$ cat config.mk
export PLATFORM = ihp-sg13g2
export DESIGN_NAME = matrix_scan
export DESIGN_NICKNAME = d
export VERILOG_FILES = /design/src/rtl/tetrix_pkg.sv /design/src/rtl/frame_buffer.sv /design/src/rtl/matrix_scan.sv
export SDC_FILE = /design/constraint.sdc
export NUM_CORES = 1
export LEC_CHECK = 0
export BUFFER_PORTS_ARGS = -buffer_cell sg13g2_buf_2
export CAP_MARGIN = 20
export CORE_UTILIZATION = 45
export CTS_BUF_LIST = sg13g2_buf_8
export DETAILED_ROUTE_END_ITERATION = 10
export GPL_ROUTABILITY_DRIVEN = 0
export PLACE_DENSITY = 0.73
export SLEW_MARGIN = 10
export SYNTH_ARGS = -nofsm -noshare
export SYNTH_HDL_FRONTEND = slang
export SYNTH_SLANG_ARGS = --single-unit
$ cat constraint.sdc
create_clock -name clk_in -period 2.2 [get_ports clk_in]
set_input_delay 0.33 -clock clk_in [delete_from_list [all_inputs] [get_ports clk_in]]
set_output_delay 0.33 -clock clk_in [all_outputs]
set_load 0.05 [all_outputs]
$ cat src/rtl/tetrix_pkg.sv
// Shared definitions for the Tetrix display path.
// Provides playfield geometry, the row-scan state encoding and the
// shift-word width used by matrix_scan and frame_buffer.
package tetrix_pkg;

   localparam int ROWS    = 16;
   localparam int COLS    = 8;
   localparam int ROW_W   = 4;
   localparam int SHIFT_W = ROWS + COLS;
   localparam int BIT_W   = $clog2(SHIFT_W);

   typedef enum logic [1:0] {
      S_LOAD,
      S_SHIFT,
      S_LATCH,
      S_HOLD
   } scan_state_t;

   // One-hot row select for the 16 row driver outputs of the shift chain.
   function automatic logic [ROWS-1:0] row_onehot(input logic [ROW_W-1:0] row);
      row_onehot      = '0;
      row_onehot[row] = 1'b1;
   endfunction

endpackage

$ cat src/rtl/frame_buffer.sv
// Double-buffered 16x8 playfield bitmap.
// Ports:
//   clk_in, rst_n  - system clock, synchronous active-low reset
//   wr_en/wr_row/wr_data - write port, always into the back bank
//   toggle         - exchange front and back banks at the next edge
//   rd_row/rd_data - combinational read port of the front bank
module frame_buffer
   import tetrix_pkg::*;
(
   input  logic             clk_in,
   input  logic             rst_n,
   input  logic             wr_en,
   input  logic [ROW_W-1:0] wr_row,
   input  logic [COLS-1:0]  wr_data,
   input  logic             toggle,
   input  logic [ROW_W-1:0] rd_row,
   output logic [COLS-1:0]  rd_data
);

   logic [COLS-1:0] r_bank0 [ROWS];
   logic [COLS-1:0] r_bank1 [ROWS];
   logic            r_front;

   // A write coinciding with a toggle lands in the pre-toggle back bank,
   // which becomes the displayed bank from the next frame on.
   always_ff @(posedge clk_in) begin
      if (!rst_n) begin
         for (int unsigned i = 0; i < ROWS; i++) begin
            r_bank0[i] <= '0;
            r_bank1[i] <= '0;
         end
         r_front <= 1'b0;
      end else begin
         if (wr_en) begin
            if (r_front) r_bank0[wr_row] <= wr_data;
            else         r_bank1[wr_row] <= wr_data;
         end
         if (toggle) r_front <= ~r_front;
      end
   end

   always_comb begin
      rd_data = r_front ? r_bank1[rd_row] : r_bank0[rd_row];
   end

endmodule

$ cat src/rtl/matrix_scan.sv
// Row-scan driver for the LED matrix header.
// Serialises {row_onehot, columns} into three cascaded 74HC595-style
// shift registers one row at a time, then latches and holds the row.
// Ports:
//   clk_in, rst_n       - system clock, synchronous active-low reset
//   wr_en/wr_row/wr_data - back-buffer write port
//   swap / swap_done    - buffer exchange request / applied pulse
//   frame_done          - pulse after row 15's hold
//   sdata, sclk, latch, oe_n - shift chain controls (all registered)
//   scan_row            - row being loaded or displayed
module matrix_scan
   import tetrix_pkg::*;
#(
   parameter int CLK_DIV  = 4,
   parameter int ROW_HOLD = 2000
) (
   input  logic             clk_in,
   input  logic             rst_n,
   input  logic             wr_en,
   input  logic [ROW_W-1:0] wr_row,
   input  logic [COLS-1:0]  wr_data,
   input  logic             swap,
   output logic             swap_done,
   output logic             frame_done,
   output logic             sdata,
   output logic             sclk,
   output logic             latch,
   output logic             oe_n,
   output logic [ROW_W-1:0] scan_row
);

   localparam int CNT_MAX = (CLK_DIV > ROW_HOLD) ? CLK_DIV : ROW_HOLD;
   localparam int CNT_W   = $clog2(CNT_MAX + 1);
   localparam logic [CNT_W-1:0] DIV_LAST  = CNT_W'(CLK_DIV - 1);
   localparam logic [CNT_W-1:0] HOLD_LAST = CNT_W'(ROW_HOLD - 1);
   localparam logic [ROW_W-1:0] ROW_LAST  = ROW_W'(ROWS - 1);

   scan_state_t        r_state, w_state;
   logic [CNT_W-1:0]   r_cnt, w_cnt;
   logic [BIT_W-1:0]   r_bit, w_bit;
   logic               r_high, w_high;
   logic [ROW_W-1:0]   r_row, w_row;
   logic [SHIFT_W-1:0] r_shift, w_shift;
   logic               r_pend, w_pend;
   logic               r_sdata, w_sdata;
   logic               r_sclk, w_sclk;
   logic               r_latch, w_latch;
   logic               r_oe_n, w_oe_n;
   logic               r_frame_done, w_frame_done;
   logic               r_swap_done, w_swap_done;
   logic               w_toggle;
   logic [COLS-1:0]    w_rd_data;
   logic [SHIFT_W-1:0] w_word;

   frame_buffer u_frame_buffer (
      .clk_in  (clk_in),
      .rst_n   (rst_n),
      .wr_en   (wr_en),
      .wr_row  (wr_row),
      .wr_data (wr_data),
      .toggle  (w_toggle),
      .rd_row  (r_row),
      .rd_data (w_rd_data)
   );

   always_comb begin
      w_state      = r_state;
      w_cnt        = r_cnt;
      w_bit        = r_bit;
      w_high       = r_high;
      w_row        = r_row;
      w_shift      = r_shift;
      w_pend       = r_pend | swap;
      w_sdata      = r_sdata;
      w_sclk       = r_sclk;
      w_latch      = r_latch;
      w_oe_n       = r_oe_n;
      w_frame_done = 1'b0;
      w_swap_done  = 1'b0;
      w_toggle     = 1'b0;
      w_word       = {row_onehot(r_row), w_rd_data};

      case (r_state)
         S_LOAD: begin
            w_shift = w_word;
            w_bit   = BIT_W'(SHIFT_W - 1);
            w_high  = 1'b0;
            w_cnt   = '0;
            w_sdata = w_word[SHIFT_W-1];
            w_sclk  = 1'b0;
            w_state = S_SHIFT;
         end
         S_SHIFT: begin
            if (r_cnt == DIV_LAST) begin
               w_cnt = '0;
               if (!r_high) begin
                  w_high = 1'b1;
                  w_sclk = 1'b1;
               end else if (r_bit == '0) begin
                  w_sclk  = 1'b0;
                  w_latch = 1'b1;
                  w_state = S_LATCH;
               end else begin
                  // next bit is presented on the same edge sclk falls
                  w_high  = 1'b0;
                  w_sclk  = 1'b0;
                  w_bit   = r_bit - 1'b1;
                  w_sdata = r_shift[w_bit];
               end
            end else begin
               w_cnt = r_cnt + 1'b1;
            end
         end
         S_LATCH: begin
            if (r_cnt == DIV_LAST) begin
               w_cnt   = '0;
               w_latch = 1'b0;
               w_oe_n  = 1'b0;
               w_state = S_HOLD;
            end else begin
               w_cnt = r_cnt + 1'b1;
            end
         end
         S_HOLD: begin
            if (r_cnt == HOLD_LAST) begin
               w_cnt   = '0;
               w_state = S_LOAD;
               if (r_row == ROW_LAST) begin
                  w_row        = '0;
                  w_frame_done = 1'b1;
                  // w_pend already folds in a swap arriving this cycle
                  if (w_pend) begin
                     w_toggle    = 1'b1;
                     w_pend      = 1'b0;
                     w_swap_done = 1'b1;
                  end
               end else begin
                  w_row = r_row + 1'b1;
               end
            end else begin
               w_cnt = r_cnt + 1'b1;
            end
         end
         default: w_state = S_LOAD;
      endcase
   end

   always_ff @(posedge clk_in) begin
      if (!rst_n) begin
         r_state      <= S_LOAD;
         r_cnt        <= '0;
         r_bit        <= '0;
         r_high       <= 1'b0;
         r_row        <= '0;
         r_shift      <= '0;
         r_pend       <= 1'b0;
         r_sdata      <= 1'b0;
         r_sclk       <= 1'b0;
         r_latch      <= 1'b0;
         r_oe_n       <= 1'b1;
         r_frame_done <= 1'b0;
         r_swap_done  <= 1'b0;
      end else begin
         r_state      <= w_state;
         r_cnt        <= w_cnt;
         r_bit        <= w_bit;
         r_high       <= w_high;
         r_row        <= w_row;
         r_shift      <= w_shift;
         r_pend       <= w_pend;
         r_sdata      <= w_sdata;
         r_sclk       <= w_sclk;
         r_latch      <= w_latch;
         r_oe_n       <= w_oe_n;
         r_frame_done <= w_frame_done;
         r_swap_done  <= w_swap_done;
      end
   end

   assign swap_done  = r_swap_done;
   assign frame_done = r_frame_done;
   assign sdata      = r_sdata;
   assign sclk       = r_sclk;
   assign latch      = r_latch;
   assign oe_n       = r_oe_n;
   assign scan_row   = r_row;

endmodule

# Word-level counts from Yosys, hierarchy flattened
# Memories as Yosys holds them, arrays and structs flattened. A register that Yosys moved wholly into a read port is not among the register bits.
# Index checks and enable logic that the tools add are counted.
# W data, S select, Z words.
dict set report classes {
  n_bitwise 2
  n_eq_ne 12
  magnitude_cmp 3
  reduce_logical 15
  muxes 62
  n_addsub 3
}
# op n
set ops {}
lappend ops {{$mux W1} 33}
lappend ops {{$pmux W11 S3} 1}
lappend ops {{$mux W4} 7}
lappend ops {{$mux W8} 3}
lappend ops {{$mux W11} 2}
lappend ops {{$reduce_or A8 Y1} 2}
lappend ops {{$mux W5} 3}
lappend ops {{$ne A2 B2 Y1 const B} 6}
lappend ops {{$add A11 B1 Y11 const B} 1}
lappend ops {{$eq A11 B11 Y1 const B} 1}
lappend ops {{$eq A11 B2 Y1 const B} 1}
lappend ops {{$mux W2} 5}
lappend ops {{$pmux W5 S2} 1}
lappend ops {{$reduce_and A5 Y1} 2}
lappend ops {{$pmux W1 S2} 4}
lappend ops {{$pmux W2 S4} 1}
lappend ops {{$lt A5 B6 Y1 const B} 1}
lappend ops {{$reduce_and A2 Y1} 3}
lappend ops {{$bmux W1 S5} 1}
lappend ops {{$logic_not A5 Y1} 1}
lappend ops {{$lt A4 B5 Y1 const B} 1}
lappend ops {{$sub A5 B1 Y5 const B} 1}
lappend ops {{$add A4 B1 Y4 const B} 1}
lappend ops {{$demux W1 S4} 1}
lappend ops {{12 further kinds} 14}
dict set report word_totals {
  mem_bits_rw 256
  ff_bits 55
  out_inout_bits 10
  n_memories 2
  wordCells 113
  inputBits 16
}
# name words width rd rd_ports_with_merged_regs wr line
set memory_table {}
lappend memory_table {u_frame_buffer.r_bank0 16 8 1 1 16 frame_buffer.sv:20} ;# logic [COLS-1:0] r_bank0 [ROWS];
lappend memory_table {u_frame_buffer.r_bank1 16 8 1 1 16 frame_buffer.sv:21} ;# logic [COLS-1:0] r_bank1 [ROWS];

# Longest topological paths before layout
# Gate-level depths: netlist of run 1.
dict set report depth {
  ltp_word 7
  ltp_mapped 9
  depth_no_buf 6
}

# Hierarchy
# Synthesis of run 1 repeated with hierarchy kept, for this count alone.
dict set report hier_totals {
  cells_unflattened 1800
  hier_area_um2 29957.2
}
# module n_inst area_per_inst_um2 seq_area_each_um2 cells_each
set by_module_without_submodules {}
lappend by_module_without_submodules {frame_buffer 1 24886.3 12590.1 1491}
lappend by_module_without_submodules {matrix_scan 1 5070.9 2645.4 309}

# Worst setup path after synthesis of run 1
# Ideal clock, no wire load.
dict set report synth_path {
  kind {input to register}
  from {in wr_row[0]}
  to {mem u_frame_buffer.r_bank1[2][7]}
  setup_ps 127
  arrival_time_ps 1172
  path_buffers 4
  slack_ps 901
  cell_stages 9
  cell_sequence {buf_8 > nand2b_1 > buf_4 > or3_1 > buf_4 > nor3_2 > buf_8 > nand2_1 > o21ai_1}
}
# item line
set synth_lines {}
lappend synth_lines {{start: declaration} matrix_scan.sv:20} ;# input logic [ROW_W-1:0] wr_row,
lappend synth_lines {{end: declaration} frame_buffer.sv:21}

==> impl_metrics.tcl, run 1 <==
set metrics [dict create \
    critPathLaunchType "flop" \
    syn-cell-area_um2 29100 \
    combPwrFrac 0.030 \
    drc_errors 0 \
    grt_usage 0.0836 \
    worst_pin_slew_ns 0.445 \
    clockBufferDepth 3 \
    hold_path_class "primary input to flop" \
    die_h_um 289 \
    p_sw_frac 0.150 \
    synth-warning-count 1 \
    ys_ff_latch 315 \
    clock_latency_ns 0.29 \
    dr.first_iter.drc_count 677 \
    dpl_cell_area_um2 31600 \
    p_per_area_nw_per_um2 342 \
    drv_fanout 0 \
    vias 12400 \
    clkPwrFrac 0.275 \
    post-route-period-util 0.826 \
    drtPass1Iterations 4 \
    rows 66 \
    drv_slew 0 \
    die_w_um 289 \
    cts_tree "done" \
    final_common_cell "nand2_1" \
    n_antenna_cell 0 \
    grt_pass1_wl_mm 84.4 \
    power.share.sequential 0.696 \
    clock_sinks 315 \
    numCtsBuffers 49 \
    utilization 0.518 \
    rsz0062_at_grt "no" \
    dr_wl_metal3_mm 24.0 \
    synth_seq_area_share 0.530 \
    netlist.area_leader.share 0.530 \
    synth_cell_types 39 \
    run_status "completed" \
    grt_antenna_before_repair 0 \
    hpwl_mm 42.0 \
    worst_setup_path_end_kind "flop" \
    cap_violations 0 \
    synth_area_leaders "dfrbpq_1 53%, nand2_1 14%, o21ai_1 9.4%" \
    start_util 0.460 \
    cts_hold_buf 0 \
    synth_area_per_cell_um2 17.6 \
    skew_ns 0.00783 \
    cp.arrival_ns 1.98 \
    syn-instance-count 1658 \
    antenna_left 0 \
    stdcell_area_um2 32800 \
    setup_violations 0 \
    cellLeakagePower_nw 2050 \
    wirelength_mm 54.0 \
    port_buffers 25 \
    root_buffer "buf_8" \
    layout_common_cells "545 x nand2_1, 315 x dfrbpq_1, 315 x tiehi, 302 x o21ai_1, 180 x buf_1" \
    postCtsSetupRepairBufs 0 \
    areaGrowthSynthToFinish_pct 12.6 \
    cts_htree_levels 3 \
    cp.required_ns 2.36 \
    peakVddDrop_mv 21.3 \
    fin_nets 2106 \
    n_tap_cell 0 \
    layout_min_cycle_time_ns 1.82 \
    worstRegToRegCells 7 \
    drive_gt1_frac 0.0674 \
    grt_max_degree 9 \
    path_clk_slew_ns 0.03 \
    dieArea_um2 83800 \
    tns_ns 0 \
    worst-setup-path-type "flop to flop" \
    fmax_ghz 0.551 \
    hold_viol 0 \
    critPathMaxFanout 8 \
    viasPerCell 5.91 \
    ios 26 \
    post_cts_resized 0 \
    route.detailed.wl_per_inst_um 25.8 \
    wl_metal4_mm 2.10 \
    coreArea_um2 63300 \
    grt_pass1_vias 12600 \
    max-slew-margin-rel 0.822 \
    overflow 0 \
    yosysTopAreaCell "dfrbpq_1" \
    synth-main-ff-cell "dfrbpq_1" \
    p_int_w 0.00955 \
    p_sw_w 0.00168 \
    hold_path_depth 3 \
    metal2Wirelength_mm 28.0 \
]
==> critical path: stages (launching register included) <==
cell	delay, ns
dfrbpq_1	0.36
buf_2	0.24
buf_4	0.21
buf_2	0.20
mux4_1	0.19
mux4_1	0.26
o21ai_1	0.15
o21ai_1	0.08
==> layout make-up <==
type                       count  area [um^2]
clock buffer                  50         1180
clock inverter                 2         10.9
fill                        3491        30500
inverter                      16         90.7
multi-input combinational   1172        12100
sequential                   315        15400
tie                          315         2290
timing repair buffer         221         1740
==> metrics by stage <==
step           instances  hold WS, ns  total power, W  worst slack [ns]
6_report            2091        0.248          0.0112             0.384
5_1_grt             2091        0.235          0.0115             0.295
4_1_cts             2091        0.227          0.0112             0.392
3_5_place_dp        2039        0.281         0.00821             0.407
3_3_place_gp        2039        0.275         0.00820             0.457
2_1_floorplan       1972        0.263         0.00812             0.901
==> power by group through the flow <==
stage / combinational, W / sequential [W] / clock [W]
floorplan: 0.000240 / 0.00788 / 0
global placement: 0.000315 / 0.00789 / 0
detailed placement: 0.000320 / 0.00789 / 0
CTS: 0.000322 / 0.00781 / 0.00310
global route: 0.000375 / 0.00781 / 0.00332
finish: 0.000334 / 0.00781 / 0.00308
==> state kept, by name, indices dropped and copies added, names as in the netlist, named ones only <==
name and flops:
oe_n 1, u_frame_buffer.r_front 1, swap_done 1, r_shift 24
u_frame_buffer.r_bank0 128, sdata 1, u_frame_buffer.r_bank1 128, frame_done 1
scan_row 4, r_bit 5, r_state 2, r_high 1
r_cnt 11, sclk 1, r_pend 1, latch 1
==> cells in the mapped netlist, types with 2 or more instances <==
library cell  count
nand2_1         545
dfrbpq_1        315
o21ai_1         302
buf_1            74
mux4_1           70
buf_2            49
nor2_1           48
nor2_2           26
nand3_1          21
buf_4            20
nand2b_1         20
a21oi_1          19
a22oi_1          16
inv_1            14
nor3_1           13
buf_8            11
a221oi_1         10
nor2b_1          10
nor3_2            9
xor2_1            8
xnor2_1           7
mux2_1            6
nand4_1           6
a21o_1            4
and2_1            4
nand2_2           4
or3_1             4
and3_1            3
nand2b_2          3
nor4_2            3
or4_1             3
inv_2             2
nand3b_1          2
or2_1             2
==> per-layer routing <==
layer,up-vias,share of wire,global-route usage
Metal4,0,0.039,0.00450
Metal1,6485,-,-
Metal3,267,0.44,0.134
Metal2,5605,0.52,0.203
Metal5,-,0,0
==> path summary, 6_finish.rpt <==
| check | startpoint | end | slack [ns] |
|---|---|---|---|
| worst max-delay path | flop | r_shift[1] | 0.38 |
| worst min-delay path | wr_data[1] | u_frame_buffer.r_bank1[11][1] | 0.25 |
| worst max register to register | flop | r_shift[1] | 0.38 |
| worst min register to register | r_shift[13] | r_shift[13] | 0.29 |
==> kinds of logic after synthesis <==
group                  synth area share
XOR/XNOR                        0.00747
AO/OA/AOI/OAI                     0.113
buffers and inverters            0.0557
flip-flops                        0.530
other                          0.000249
AND/OR/NAND/NOR                   0.199
multiplexers                     0.0953
Power figures use the tool's default switching activity.
==> run 2: changes to the inputs <==
--- a/config.mk
+++ b/config.mk
@@ -5,13 +5,14 @@
 export SDC_FILE = /design/constraint.sdc
 export NUM_CORES = 1
 export LEC_CHECK = 0
+export ABC_AREA = 1
 export BUFFER_PORTS_ARGS = -buffer_cell sg13g2_buf_2
 export CAP_MARGIN = 20
 export CORE_UTILIZATION = 45
 export CTS_BUF_LIST = sg13g2_buf_8
 export DETAILED_ROUTE_END_ITERATION = 10
 export GPL_ROUTABILITY_DRIVEN = 0
-export PLACE_DENSITY = 0.73
+export PLACE_DENSITY = 0.74
 export SLEW_MARGIN = 10
 export SYNTH_ARGS = -nofsm -noshare
 export SYNTH_HDL_FRONTEND = slang
==> constraint.sdc (replaced) <==
create_clock -name clk_in -period 1.9 [get_ports clk_in]
set_input_delay 0.285 -clock clk_in [delete_from_list [all_inputs] [get_ports clk_in]]
set_output_delay 0.285 -clock clk_in [all_outputs]
set_load 0.05 [all_outputs]
==> impl_metrics.tcl, run 2 <==
set metrics [dict create \
    run_status "completed" \
    port_buffers 25 \
    vias 13600 \
    layout_min_cycle_time_ns 1.69 \
    cap_violations 0 \
    p_total_w 0.0138 \
    syn-instance-count 1872 \
    dr_wl_metal3_mm 26.8 \
    reg2reg_setup_slack_ns 0.21 \
    grt_pass1_vias 13300 \
    clockBufferDepth 3 \
    wl_metal4_mm 2.78 \
    setup_violations 0 \
    endpoint "r_shift[0]" \
    critPathLaunchType "flop" \
    numCtsBuffers 49 \
    drc_errors 0 \
    crit_top_cell "nand3_1" \
    antenna_left 0 \
    drtPass1Iterations 5 \
    synth-main-ff-cell "dfrbpq_1" \
    clock_latency_ns 0.29 \
    rows 66 \
    synth_cell_types 33 \
    grt_usage 0.0946 \
    cts_htree_levels 3 \
    peakVddDrop_mv 6.09 \
    cp.arrival_ns 1.87 \
    synth_area_per_cell_um2 15.2 \
    worst-setup-path-type "flop to flop" \
    worstRegToRegCells 10 \
    route.detailed.wl_per_inst_um 25.9 \
    netlist.area_leader.share 0.543 \
    n_antenna_cell 0 \
    cts_hold_buf 0 \
    drv_fanout 0 \
    dr.first_iter.drc_count 986 \
    tns_ns 0 \
    hold_viol 0 \
    cp.required_ns 2.07 \
    coreArea_um2 62600 \
    worstPathCellList "buf_1 -> buf_1 -> buf_1 -> a21oi_1 -> o21ai_1 -> nand3_1 -> nand3_1 -> nand3_1 -> nand3_1 -> nand2_1" \
    die_w_um 286 \
    n_tap_cell 0 \
    synth-warning-count 1 \
    synth.most_common_cell "nand2_1" \
    syn-cell-area_um2 28400 \
    worst_pin_slew_ns 0.479 \
    ys_ff_latch 315 \
    postCtsSetupRepairBufs 0 \
    wirelength_mm 59.5 \
    worst_setup_path_end_kind "flop" \
    seq_area_um2 15400 \
    grt_max_degree 9 \
    post-route-period-util 0.891 \
    grt_antenna_before_repair 0 \
    overflow 0 \
    slowest_delay_ns 0.32 \
    start_util 0.454 \
    rsz0062_at_grt "no" \
    root_buffer "buf_8" \
    die_h_um 286 \
    slowest_stage "dfrbpq_1" \
    synth_seq_area_share 0.543 \
    synth_area_leaders "dfrbpq_1 54%, nand2_1 12%, o21ai_1 10%" \
    areaGrowthSynthToFinish_pct 13.4 \
    drive_gt1_frac 0.0683 \
    grt_pass1_wl_mm 91.6 \
    metal2Wirelength_mm 29.8 \
    path_clk_slew_ns 0.03 \
    r2r-end "r_shift[0]" \
    hold_path_class "primary input to flop" \
    critPathMaxFanout 8 \
    post_cts_resized 0 \
    final_common_cell "nand2_1" \
    dieArea_um2 82000 \
    skew_ns 0.0148 \
    fmax_ghz 0.591 \
    hpwl_mm 46.1 \
    max-slew-margin-rel 0.809 \
    n_fill_cell 3644 \
    ios 26 \
    cts_tree "done" \
    viasPerCell 5.92 \
    drv_slew 0 \
    fin_nets 2317 \
    clock_sinks 315 \
    synthTopCellsByCount "487 x nand2_1, 315 x dfrbpq_1, 314 x o21ai_1" \
    yosysTopAreaCell "dfrbpq_1" \
    cellLeakagePower_nw 2010 \
    layout_common_cells "487 x nand2_1, 315 x dfrbpq_1, 315 x tiehi, 314 x o21ai_1, 182 x nand3_1" \
    multi_input_area_um2 11300 \
    largestRegisters "u_frame_buffer.r_bank0: 128 flops, u_frame_buffer.r_bank1: 128 flops, r_shift: 24 flops" \
    p_per_area_nw_per_um2 427 \
]
[run 2: cell families (layout without fill, tap and decap cells)]
kind of cell | Yosys count | in the layout | synth area share
AOI/OAI and AO/OA | 415 | 415 | 0.137
xor gates and xnor gates | 2 | 2 | 0.00102
buffers and inverters | 238 | 352 | 0.0594
DFF | 315 | 315 | 0.543
other | 1 | 315 | 0.000255
and+or+nand+nor | 901 | 901 | 0.260
[run 2: metrics by stage]
| step | area, um^2 | worst slack (ns) | std cells | hold slack [ns] | util |
|---|---|---|---|---|---|
| final | 32200 | 0.208 | 2300 | 0.182 | 0.515 |
| after global routing | 32200 | 0.0179 | 2300 | 0.144 | 0.515 |
| after CTS | 32200 | 0.222 | 2300 | 0.151 | 0.515 |
| after detailed placement | 31100 | 0.231 | 2250 | 0.278 | 0.496 |
| after global placement | 31100 | 0.250 | 2250 | 0.270 | 0.496 |
| after floorplan | 30700 | 0.809 | 2186 | 0.259 | - |
[run 2: worst min path at each step]
stage	from	to	slack, ns	cells past startpoint
after floorplan	r_cnt[0]	r_cnt[0]	0.26	1
after global placement	r_cnt[0]	r_cnt[0]	0.27	1
after detailed placement	r_cnt[0]	r_cnt[0]	0.28	1
after CTS	wr_data[0]	u_frame_buffer.r_bank0[0][0]	0.15	3
after global routing	wr_data[0]	u_frame_buffer.r_bank0[0][0]	0.14	3
final	wr_data[3]	u_frame_buffer.r_bank0[0][3]	0.18	3
[run 2: power breakdown]
part           internal, W  switching [W]
combinational     0.000253       0.000739
clock              0.00191        0.00164
sequential         0.00915      0.0000814
[run 2: worst max-delay path, delay by kind of cell, from the launching register on]
family / cells / cell delay (ns)
simple gates: 5 / 0.53
flops: 1 / 0.32
buf+inv: 3 / 0.59
compound gates: 2 / 0.13
[run 2: per-layer routing]
| metal | vias to the layer above | track usage | part of all wire |
|---|---|---|---|
| Metal4 | 11 | 0.00204 | 0.047 |
| Metal2 | 6221 | 0.229 | 0.50 |
| Metal5 | - | 0 | 0.0018 |
| Metal3 | 452 | 0.154 | 0.45 |
| Metal1 | 6934 | - | - |
[run 2: layout make-up]
cell class                      instances  share of cell area
Sequential cell                       315               0.479
Multi-Input combinational cell       1318               0.351
Tie cell                              315              0.0709
Timing Repair Buffer                  170              0.0409
Clock buffer                           49              0.0359
Inverter                              132              0.0227
Clock inverter                          1            0.000338
==> run 3: changes to the inputs <==
--- a/config.mk
+++ b/config.mk
@@ -5,14 +5,12 @@
 export SDC_FILE = /design/constraint.sdc
 export NUM_CORES = 1
 export LEC_CHECK = 0
-export ABC_AREA = 1
 export BUFFER_PORTS_ARGS = -buffer_cell sg13g2_buf_2
 export CAP_MARGIN = 20
 export CORE_UTILIZATION = 45
-export CTS_BUF_LIST = sg13g2_buf_8
 export DETAILED_ROUTE_END_ITERATION = 10
 export GPL_ROUTABILITY_DRIVEN = 0
-export PLACE_DENSITY = 0.74
+export PLACE_DENSITY = 0.73
 export SLEW_MARGIN = 10
 export SYNTH_ARGS = -nofsm -noshare
 export SYNTH_HDL_FRONTEND = slang
==> impl_metrics.tcl, run 3 (synthesis gave the netlist of run 1 again) <==
set metrics [dict create \
    drtPass1Iterations 5 \
    layoutNonFillerInstCount 2096 \
    rows 66 \
    fin_nets 2113 \
    setup_violations 0 \
    cts_tree "done" \
    n_fill_cell 3409 \
    cts_hold_buf 0 \
    max-slew-margin-rel 0.838 \
    hold_viol 0 \
    grt_usage 0.0844 \
    post_cts_resized 0 \
    grt_antenna_before_repair 0 \
    grt_pass1_vias 12500 \
    largestRegisters "u_frame_buffer.r_bank0: 128 flops, u_frame_buffer.r_bank1: 128 flops, r_shift: 24 flops" \
    root_buffer "buf_8" \
    drv_fanout 0 \
    numCtsBuffers 49 \
    grt_max_degree 9 \
    route.detailed.wl_per_inst_um 26.0 \
    tns_ns 0 \
    cts_htree_levels 3 \
    start_util 0.460 \
    drc_errors 0 \
    cp.required_ns 2.09 \
    hold_path_class "primary input to flop" \
    areaGrowthSynthToFinish_pct 16.0 \
    critPathLaunchType "flop" \
    clockBufferDepth 3 \
    drive_gt1_frac 0.0730 \
    dieArea_um2 83800 \
    n_antenna_cell 0 \
    cp.arrival_ns 1.77 \
    clock_latency_ns 0.31 \
    layout_min_cycle_time_ns 1.57 \
    clock_sinks 315 \
    die_w_um 289 \
    wirelength_mm 54.5 \
    run_status "completed" \
    coreArea_um2 63300 \
    post-route-period-util 0.829 \
    worst_setup_path_end_kind "flop" \
    p_total_w 0.0148 \
    multi_input_area_um2 12100 \
    port_buffers 25 \
    overflow 0 \
    layout_common_cells "545 x nand2_1, 315 x dfrbpq_1, 315 x tiehi, 302 x o21ai_1, 175 x buf_1" \
    ios 26 \
    antenna_left 0 \
    cap_violations 0 \
    path_clk_slew_ns 0.03 \
    n_tap_cell 0 \
    placed_cells 2046 \
    drv_slew 0 \
    final_common_cell "nand2_1" \
    rsz0062_at_grt "no" \
    vias 12500 \
    worst_pin_slew_ns 0.405 \
    worst-setup-path-type "flop to flop" \
    fmax_ghz 0.635 \
    die_h_um 289 \
    cellLeakagePower_nw 2020 \
    peakVddDrop_mv 10.9 \
    critPathMaxFanout 7 \
    skew_ns 0.0106 \
    postCtsSetupRepairBufs 0 \
    viasPerCell 5.95 \
    hpwl_mm 42.3 \
    p_per_area_nw_per_um2 438 \
    seq_area_um2 15400 \
    dr.first_iter.drc_count 750 \
    grt_pass1_wl_mm 84.8 \
]
-- run 3: path summary, 6_finish.rpt --
check | startpoint | endpoint | slack, ns | cells past startpoint
setup / recovery | flop | r_shift[6] | 0.33 | 8
hold / removal | wr_data[4] | u_frame_buffer.r_bank1[13][4] | 0.19 | 3
setup reg to reg | flop | r_shift[6] | 0.33 | 8
hold reg to reg | r_shift[19] | r_shift[19] | 0.29 | 2
-- run 3: critical path, cell delays in order (launching register included) --
cell and delay (ns):
dfrbpq_1 0.26, buf_4 0.19, buf_2 0.20, mux4_1 0.20, nand2b_1 0.08, o21ai_1 0.07, a221oi_1 0.30, a22oi_1 0.12
inv_1 0.04
-- run 3: layout make-up --
| type | count | share of cell area |
|---|---|---|
| tie cells | 315 | 0.0676 |
| inverters | 16 | 0.00268 |
| flip-flops and latches | 315 | 0.457 |
| clock buffers | 50 | 0.0613 |
| repair buffers | 228 | 0.0546 |
| multi-input cells | 1172 | 0.357 |
-- run 3: metrics by stage --
stage / setup slack [ns] / utilization / area [um^2] / hold slack, ns
2_1_floorplan: 0.646 / - / 31400 / 0.263
3_3_place_gp: 0.313 / 0.501 / 31700 / 0.279
3_5_place_dp: 0.274 / 0.501 / 31700 / 0.281
4_1_cts: 0.295 / 0.534 / 33800 / 0.165
5_1_grt: 0.203 / 0.534 / 33800 / 0.162
6_report: 0.326 / 0.534 / 33800 / 0.189
-- run 3: power breakdown --
part           internal [W]  switching, W
Combinational     0.0000904      0.000301
Clock               0.00347       0.00189
Sequential          0.00904     0.0000233
-- run 3: per-layer routing --
metal   track usage  up-vias  wire length [um]
Metal5            0        -                55
Metal4     0.000511        7              1770
Metal3        0.133      280             23800
Metal2        0.212     5676             29000
Metal1            -     6500                 -
